## config.mk

```make
export PLATFORM = asap7
export DESIGN_NAME = demux_14_stream
export DESIGN_NICKNAME = d
export VERILOG_FILES = /design/src/rtl/demux_14_stream.sv
export SDC_FILE = /design/constraint.sdc
export NUM_CORES = 1
export LEC_CHECK = 0
export ABC_AREA = 1
export BUFFER_PORTS_ARGS = -buffer_cell BUFx4_ASAP7_75t_R
export CORE_MARGIN = 1
export CORE_UTILIZATION = 55
export CORNER = WC
export CTS_CLUSTER_DIAMETER = 40
export DETAILED_ROUTE_END_ITERATION = 10
export HOLD_SLACK_MARGIN = 2.0
export PLACE_DENSITY = 0.83
export SLEW_MARGIN = 30
export SYNTH_ARGS = -nofsm -noshare
export SYNTH_HDL_FRONTEND = slang
export SYNTH_SLANG_ARGS = --single-unit
```

## constraint.sdc

```tcl
# times in ps, capacitances in fF
create_clock -name clk -period 480 [get_ports clk]
set_clock_uncertainty 20 [all_clocks]
set_input_delay 96 -clock clk [delete_from_list [all_inputs] [get_ports clk]]
set_output_delay 96 -clock clk [all_outputs]
set_load 2 [all_outputs]
```

## src/rtl/demux_14_stream.sv

```systemverilog
// ---------------------------------------------------------------------------
// demux_14_stream
//   1-to-4 streaming demultiplexer. One valid/ready input stream is routed,
//   word by word, to one of four output lanes chosen by `sel`. Each lane owns
//   a single-entry output register with its own valid/ready handshake and a
//   wrapping count of words delivered to its consumer.
//
// Ports
//   clk        rising-edge clock
//   rst_n      asynchronous active-low reset
//   in_data    input word (DATA_W)
//   sel        destination lane of the current input word
//   in_valid   input word valid
//   in_ready   input can be accepted this cycle (combinational, from sel)
//   out_0..3   lane data registers (DATA_W each)
//   out_valid  per-lane valid, bit N belongs to out_N
//   out_ready  per-lane consumer ready, bit N belongs to out_N
//   cnt_0..3   per-lane delivered-word counters (CNT_W each, wrapping)
// ---------------------------------------------------------------------------
module demux_14_stream #(
    parameter int DATA_W = 8,
    parameter int CNT_W  = 8
) (
    input  logic              clk,
    input  logic              rst_n,
    input  logic [DATA_W-1:0] in_data,
    input  logic [1:0]        sel,
    input  logic              in_valid,
    output logic              in_ready,
    output logic [DATA_W-1:0] out_0,
    output logic [DATA_W-1:0] out_1,
    output logic [DATA_W-1:0] out_2,
    output logic [DATA_W-1:0] out_3,
    output logic [3:0]        out_valid,
    input  logic [3:0]        out_ready,
    output logic [CNT_W-1:0]  cnt_0,
    output logic [CNT_W-1:0]  cnt_1,
    output logic [CNT_W-1:0]  cnt_2,
    output logic [CNT_W-1:0]  cnt_3
);

    logic [DATA_W-1:0] data_r [4];
    logic [CNT_W-1:0]  cnt_r  [4];
    logic [3:0]        valid_r;

    logic [3:0]        free_s;
    logic [3:0]        deliver_s;
    logic [3:0]        load_s;
    logic [3:0]        valid_nxt_s;
    logic              accept_s;

    // Lane handshake decode: a lane is free when empty or draining this cycle,
    // so a full lane whose consumer is ready can take a new word back-to-back.
    always_comb begin
        free_s      = ~valid_r | out_ready;
        deliver_s   = valid_r & out_ready;
        accept_s    = in_valid & free_s[sel];
        load_s      = 4'b0000;
        valid_nxt_s = valid_r;
        for (int i = 0; i < 4; i++) begin
            if (accept_s && (sel == 2'(i))) begin
                load_s[i] = 1'b1;
            end else begin
                load_s[i] = 1'b0;
            end
            // A new word wins over a drain: valid stays high across the edge.
            if (load_s[i]) begin
                valid_nxt_s[i] = 1'b1;
            end else if (deliver_s[i]) begin
                valid_nxt_s[i] = 1'b0;
            end else begin
                valid_nxt_s[i] = valid_r[i];
            end
        end
    end

    // in_ready depends only on lane state and sel, never on in_valid or in_data.
    assign in_ready = free_s[sel];

    // Lane registers: data loads only on accept, counters step on delivery.
    always_ff @(posedge clk or negedge rst_n) begin
        if (!rst_n) begin
            valid_r <= 4'b0000;
            for (int i = 0; i < 4; i++) begin
                data_r[i] <= {DATA_W{1'b0}};
                cnt_r[i]  <= {CNT_W{1'b0}};
            end
        end else begin
            valid_r <= valid_nxt_s;
            for (int i = 0; i < 4; i++) begin
                if (load_s[i]) begin
                    data_r[i] <= in_data;
                end
                if (deliver_s[i]) begin
                    cnt_r[i] <= cnt_r[i] + {{(CNT_W-1){1'b0}}, 1'b1};
                end
            end
        end
    end

    assign out_valid = valid_r;
    assign out_0     = data_r[0];
    assign out_1     = data_r[1];
    assign out_2     = data_r[2];
    assign out_3     = data_r[3];
    assign cnt_0     = cnt_r[0];
    assign cnt_1     = cnt_r[1];
    assign cnt_2     = cnt_r[2];
    assign cnt_3     = cnt_r[3];

endmodule

```

Yosys cells after proc, flatten, opt, wreduce, memory -nomap -nowiden

Cells that the tools add are included.

Add/subtract/negate cells: 4
Multipliers: 0
Div/mod/pow operators: 0
Order comparisons: 1
Eq/ne operators: 3
Shift operators: 0
Multiplexer cells: 14
Bitwise operators: 4
Reductions and logical operators: 9

Operators by type and width:

| kind                | count |
|---|---|
| $add 8x1->8 const B | 4 |
| $mux 1              | 13 |
| $reduce_bool 2->1   | 4 |
| $and 4x4->4         | 1 |
| $eq 2x2->1 const B  | 2 |
| $logic_and 1x1->1   | 4 |
| $not 4->4           | 1 |
| $or 4x4->4          | 1 |
| $lt 2x3->1 const B  | 1 |
| $bmux 1 s2          | 1 |
| $eq 2x1->1 const B  | 1 |
| $logic_not 2->1     | 1 |
| $and 1x1->1         | 1 |

Bits in registers: 68
Bits in latches: 0
Memory bits (writable): 0
ROM bits: 0
Bits of input ports: 17
Output and inout port bits: 69
Logic and storage cells: 47
Memories: 0

Depth between registers and ports, before layout

Gate-level depths: netlist (run 1).

Depth in word-level cells: 8
Depth in mapped cells: 7
Mapped depth without buffers: 7

Worst setup path after synthesis (run 1)

OpenSTA, ideal clock, no wires.

Kind: reg-to-reg
From: reg valid_r[1] (netlist: out_valid[1])
To: reg data_r, in the netlist out_0[0]
Setup time: 38.2 ps
Data arrival time: 327.8 ps
Data required time: 421.8 ps
Setup slack: 93.9 ps
Cell stages (with the launch flop): 7
Path buffers: 1
Period minus slack after synthesis: 386.1 ps
Cells stage by stage: DFFASRHQNx1 -> OAI21x1 -> AOI21x1 -> OAI21x1 -> BUFx2 -> OAI21x1 -> OAI21x1

Cells in the longest elaborated chain, start to end: 7

RTL lines:

| what                           | RTL line | text |
|---|---|---|
| start: declaration             | 44       | `logic [3:0] valid_r;` |
| start signal: assignment       | 89       | `valid_r <= valid_nxt_s;` |
| $not 4->4                      | 55       | `free_s = ~valid_r \| out_ready;` |
| $or 4x4->4                     | 55       |  |
| $bmux 1 s2                     | 57       | `accept_s = in_valid & free_s[sel];` |
| $mux 1 (implied by the code)   | 57       |  |
| $and 1x1->1                    | 57       |  |
| $logic_and 1x1->1              | 61       | `if (accept_s && (sel == 2'(i))) begin` |
| $mux 1                         | 61       |  |
| end signal: indexed assignment | 85       | `data_r[i] <= {DATA_W{1'b0}};` |
| end signal: indexed assignment | 92       | `data_r[i] <= in_data;` |
| end: declaration               | 42       | `logic [DATA_W-1:0] data_r [4];` |

Every way passes these cells. The select of a mux whose other input is x is not followed.
A chain may end at the register's enable or synchronous reset.

Worst setup path in the final report (run 1)

From: reg valid_r[3] (netlist: out_valid[3])
To: out in_ready

Cells in the longest elaborated chain, start to end: 4

RTL lines:

| what                         | RTL line | text |
|---|---|---|
| $not 4->4                    | 55       |  |
| $or 4x4->4                   | 55       |  |
| $bmux 1 s2                   | 78       | `assign in_ready = free_s[sel];` |
| $mux 1 (implied by the code) | 78       |  |
| end: declaration             | 29       | `output logic in_ready,` |

Every way passes these cells. The select of a mux whose other input is x is not followed.

==> results.cfg, run 1 <==
[clock_tree]
cts_tree = done
cts_root_buf = BUFx2
clkLatencyLatePin_ps = 95
cts.sinks = 68
htree_levels = 3
cts_buffer_depth = 2
path_clk_slew_ps = 54
cts_buffers = 9

[finish]
mostFrequentLayoutCells = INVx1, BUFx4, OAI21x1, DFFASRHQNx1, TIEHIx1
drive_gt1_share_pct = 28.94
syn_to_final_growth_pct = 32.83
final_common_cell = INVx1
final_nets = 520
fin_area_sq_um = 65.96
n_antenna_cell = 0
fillCellCount = 441

[timing]
setup_ws_ps = 16.49
maxSlewViolCount = 0
hold_viol = 0
finalCritPeriodShare_pct = 96.56
clock.fmax_mhz = 2157
slew_headroom_pct = 61.74
worst_pin_slew_ps = 122.4
tns_ps = 0
setup_violations = 0
period_minus_slack_ps = 463.5

[grt]
grt_max_degree = 33
first_global_vias = 3246
m3_usage_pct = 17.97
grt_usage_pct = 9.006
top_usage_layer = M2
grt_pass1_wl_um = 1545
grtUsagem4_pct = 3.377
m2_usage_pct = 20.28
overflow = 0

[synthesis]
ys_seq_area_share_pct = 51.91
netlist_area_sq_um = 49.66
ys_ff_latch = 68
syn_inst = 332
synth.distinct_cells = 19
yosysWarnings = 1
avgSynthCellArea_sq_um = 0.1496

[worst_setup_path]
crit_arrival_ps = 348
crit_fanout = 3
cp_common_cell = NOR2x1
worst_ep_required_time_ps = 364
start_kind = register
crit_chain = NOR2x1 -> NOR2x1 -> NOR2x1 -> NAND2x1 -> BUFx4f
crit_type = register to output pin
cp_slowest_cell = DFFASRHQNx1
crit_buf_inv = 1
cp-end-kind = output pin
crit_family = flip-flops
cp_slowest_stage_delay_ps = 115

[routing]
wl_um = 929
dr_total_vias = 3345
first_pass_iters = 3
drc = 0
drt_first_iter_violations = 66
wl_per_cell_um = 1.613
viasPerCell = 5.807
postRouteAntennaNets = 0

[floorplan]
start_util_pct = 57.24
fp.dieH_um = 11.50
rows = 34
core_sq_um = 86.75
ios = 86
die_w_um = 11.50
dieArea_sq_um = 132.3

[power_and_ir_drop]
peakVddDrop_mv = 3.090
total_power_mw = 0.5044
p_per_area_nw_per_um2 = 7647
p_leak_nw = 639.1

[status]
outcome = finished clean

[placement]
place_area_sq_um = 63.86
pre_cts_ws_ps = 46.80
numPortBuffers = 85
gp_routability_congestion = 0.5403
dp_hpwl_um = 748.4

[run]
cap_violations = 0

[worst_hold_path]
hold_path.class = input pin to async pin
-- state kept, by name, indices dropped and copies added (netlist names) --
name and count:
out_2 8, out_valid 4, cnt_2 8, out_1 8
cnt_0 8, out_3 8, cnt_3 8, out_0 8
cnt_1 8
-- cells in the mapped netlist (all sizes together) --
cell / instances / area share [%]
OAI22: 1 / 0.29
TIEHI: 1 / 0.088
AOI21: 5 / 1.2
INV: 94 / 8.4
BUF: 5 / 0.76
NAND3: 9 / 2.9
DFFASRHQN: 68 / 52
OAI21: 70 / 16
AND2: 6 / 1.1
AO21: 8 / 1.4
NOR2: 23 / 4.1
OR3: 1 / 0.18
NOR3: 4 / 1.3
NAND2: 16 / 3.3
XOR2: 21 / 6.8
-- stage by stage --
stage,hold slack [ps],std cells,util (%)
after floorplan,47.75,399,-
after global placement,70.20,552,72.94
after detailed placement,72.65,554,73.61
after CTS,7.245,573,75.76
after global routing,2.548,576,76.03
final,8.192,576,76.03
-- metal layers --
layer | part of all wire, % | routed length [um]
M2 | 33 | 309
M3 | 50 | 468
M4 | 13 | 117
M5 | 3.4 | 32
M6 | 0 | 0
M7 | 0 | 0
-- report_power, final --
part | internal (mW) | switching (mW) | leakage [nW] | total (mW)
sequential | 0.169 | 0.0254 | 158 | 0.194
combinational | 0.112 | 0.110 | 454 | 0.223
clock | 0.0423 | 0.0451 | 27.0 | 0.0874
-- layout make-up --
cell class | count | area, sq um | share of cell area, %
Sequential cell | 68 | 25.78 | 39.08
Multi-Input combinational cell | 164 | 19.30 | 29.27
Timing Repair Buffer | 98 | 10.12 | 15.34
Inverter | 94 | 4.155 | 6.300
Tie cell | 68 | 2.974 | 4.509
Tap cell | 68 | 1.983 | 3.006
Clock buffer | 14 | 1.487 | 2.255
Clock inverter | 2 | 0.1604 | 0.2431
-- path summary, 6_finish.rpt --
path / from / to / slack, ps / cells after the start
max: out_valid[3]$_DFFE_PN0P_ / in_ready / 16 / 5
min: rst_n / cnt_2[5]$_DFFE_PN0P_ / 8 / 2
max reg2reg: out_valid[3]$_DFFE_PN0P_ / out_0[1]$_DFFE_PN0P_ / 69 / 6
min reg2reg: cnt_3[6]$_DFFE_PN0P_ / cnt_3[6]$_DFFE_PN0P_ / 71 / 1
max in group asynchronous: rst_n / out_3[5]$_DFFE_PN0P_ / 325 / 3
min in group clk: out_ready[1] / out_valid[1]$_DFFE_PN0P_ / 22 / 3
-- logic make-up (layout without fill, tap and decap cells) --
logic type | after synthesis | in the layout | synth area share (%)
other cells | 1 | 68 | 0.08808
flops | 68 | 68 | 51.91
xor+xnor | 21 | 21 | 6.782
compound gates | 84 | 84 | 19.32
buf+inv | 99 | 208 | 9.131
simple gates | 59 | 59 | 12.77
-- timing repair --
item	CTS	global route
endpoints found under the hold margin	21	0
pin swaps	0	3
hold buffers	2	0
setup buffers	1	3
resized for setup	0	1
setup endpoints to repair	1	1
No activity file was read; power rests on OpenSTA's default activity.
==> run 2: changes to the inputs <==
Settings changed: RECOVER_POWER set to 50.
==> run 2 against run 1 <==
Compared with the run above:
- count of clock-buffer cells in the layout unchanged
- fmax hardly changed
- register-to-register slack got worse by 34 ps
- clock power is essentially flat
- setup slack is essentially flat
- non-clock buffer count unchanged
- core utilization down 0.64 points
- sequential cell count is the same
- sequential share of layout area grew 0.33 points
- sequential power hardly changed
- wire length down 0.32%
- critical path type unchanged
- critical endpoint unchanged
- largest cell class unchanged
==> results.cfg, run 2 (synthesis gave the netlist of run 1 again) <==
[worst_setup_path]
start_kind = register
cp-end-kind = output pin
crit_fanout = 3
crit_arrival_ps = 348
crit_type = register to output pin
worst_ep_required_time_ps = 364

[power_and_ir_drop]
peakVddDrop_mv = 3.090
p_per_area_nw_per_um2 = 7691
p_leak_nw = 626.0

[routing]
drt_first_iter_violations = 53
wl_per_cell_um = 1.608
wl_m3_um = 464
postRouteAntennaNets = 0
wl_m2_um = 313
drc = 0
first_pass_iters = 3
viasPerCell = 5.800
dr_total_vias = 3341
dr_wl_m4_um = 115
wl_um = 926

[grt]
grt_pass1_wl_um = 1545
first_global_vias = 3246
grtUsagem4_pct = 3.377
overflow = 0
top_usage_layer = M2
grt_usage_pct = 9.006
m2_usage_pct = 20.28
grt_max_degree = 33
m3_usage_pct = 17.97

[timing]
hold_viol = 0
period_minus_slack_ps = 463.5
setup_violations = 0
worst_hold_slack_ps = 15.24
clock.fmax_mhz = 2157
maxSlewViolCount = 0
finalCritPeriodShare_pct = 96.57
slew_headroom_pct = 42.44
worst_pin_slew_ps = 184.2
setup_ws_ps = 16.48

[floorplan]
rows = 34
dieArea_sq_um = 132.3
start_util_pct = 57.24
core_sq_um = 86.75
die_w_um = 11.50
ios = 86
fp.dieH_um = 11.50

[worst_hold_path]
hold_path.class = input pin to async pin

[finish]
mostFrequentLayoutCells = INVx1, BUFx4, OAI21x1, DFFASRHQNx1, TIEHIx1
final_common_cell = INVx1
final_nets = 520
n_antenna_cell = 0
fillCellCount = 448
drive_gt1_share_pct = 28.54
syn_to_final_growth_pct = 31.71

[placement]
gp_routability_congestion = 0.5403
numPortBuffers = 85
pre_cts_ws_ps = 46.80
dp_hpwl_um = 748.4

[clock_tree]
cts_buffers = 9
clkLatencyLatePin_ps = 95
htree_levels = 3
cts.sinks = 68
cts_buffer_depth = 2
cts_root_buf = BUFx2
path_clk_slew_ps = 51
cts_tree = done

[run]
cap_violations = 0

[status]
outcome = finished clean
run 2: worst paths after layout:
kind	start	end	slack [ps]	depth (start not counted)
setup / recovery	out_valid[3]$_DFFE_PN0P_	in_ready	16	5
hold / removal	rst_n	cnt_3[6]$_DFFE_PN0P_	15	2
setup reg to reg	out_valid[3]$_DFFE_PN0P_	out_1[5]$_DFFE_PN0P_	34	6
hold reg to reg	cnt_3[6]$_DFFE_PN0P_	cnt_3[6]$_DFFE_PN0P_	71	1
max in group asynchronous	rst_n	out_3[5]$_DFFE_PN0P_	244	3
min in group clk	out_ready[1]	out_valid[1]$_DFFE_PN0P_	22	3
run 2: stage by stage:
stage	instance area, sq um	util [%]	instances	total power, mW	TNS (ps)
floorplan	52.59	-	399	0.3324	0
global placement	63.28	72.94	552	0.4158	0
detailed placement	63.86	73.61	554	0.4212	0
CTS	65.73	75.76	573	0.5069	0
global route	65.41	75.40	576	0.5222	-1.282
finish	65.41	75.40	576	0.5030	0
run 2: power breakdown:
| part | total (mW) | switching, mW | internal [mW] |
|---|---|---|---|
| logic | 0.221 | 0.110 | 0.111 |
| registers | 0.195 | 0.0254 | 0.169 |
| clock network | 0.0873 | 0.0449 | 0.0423 |
run 2: worst max-delay path, cell delays in order, from the launching register on:
cell,delay (ps)
DFFASRHQNx1,115
NOR2x1,43
NOR2x1,27
NOR2x1,21
NAND2x1,18
BUFx4f,30
run 2: what timing repair did:
| action | 4_1_cts | 5_1_grt |
|---|---|---|
| setup buffers | 1 | 3 |
| resized for setup | 0 | 1 |
| hold buffers | 2 | 0 |
| pin swaps | 0 | 3 |
| hold endpoints to repair | 21 | 0 |
| setup endpoints to repair | 1 | 1 |
run 2: cell type report:
| cell class | count | area, sq um | share of cell area (%) |
|---|---|---|---|
| clock buffer | 14 | 1.487 | 2.274 |
| clock inverter | 2 | 0.1604 | 0.2452 |
| inverter | 94 | 4.126 | 6.309 |
| multi-input combinational | 164 | 19.25 | 29.42 |
| sequential | 68 | 25.78 | 39.41 |
| tap | 68 | 1.983 | 3.032 |
| tie | 68 | 2.974 | 4.547 |
| timing repair buffer | 98 | 9.652 | 14.76 |
run 2: metal layers:
layer	up-vias	part of all wire, %
M3	238	50
M2	1779	34
M6	0	0
M1	1272	-
M7	-	0
M5	0	3.6
M4	52	12
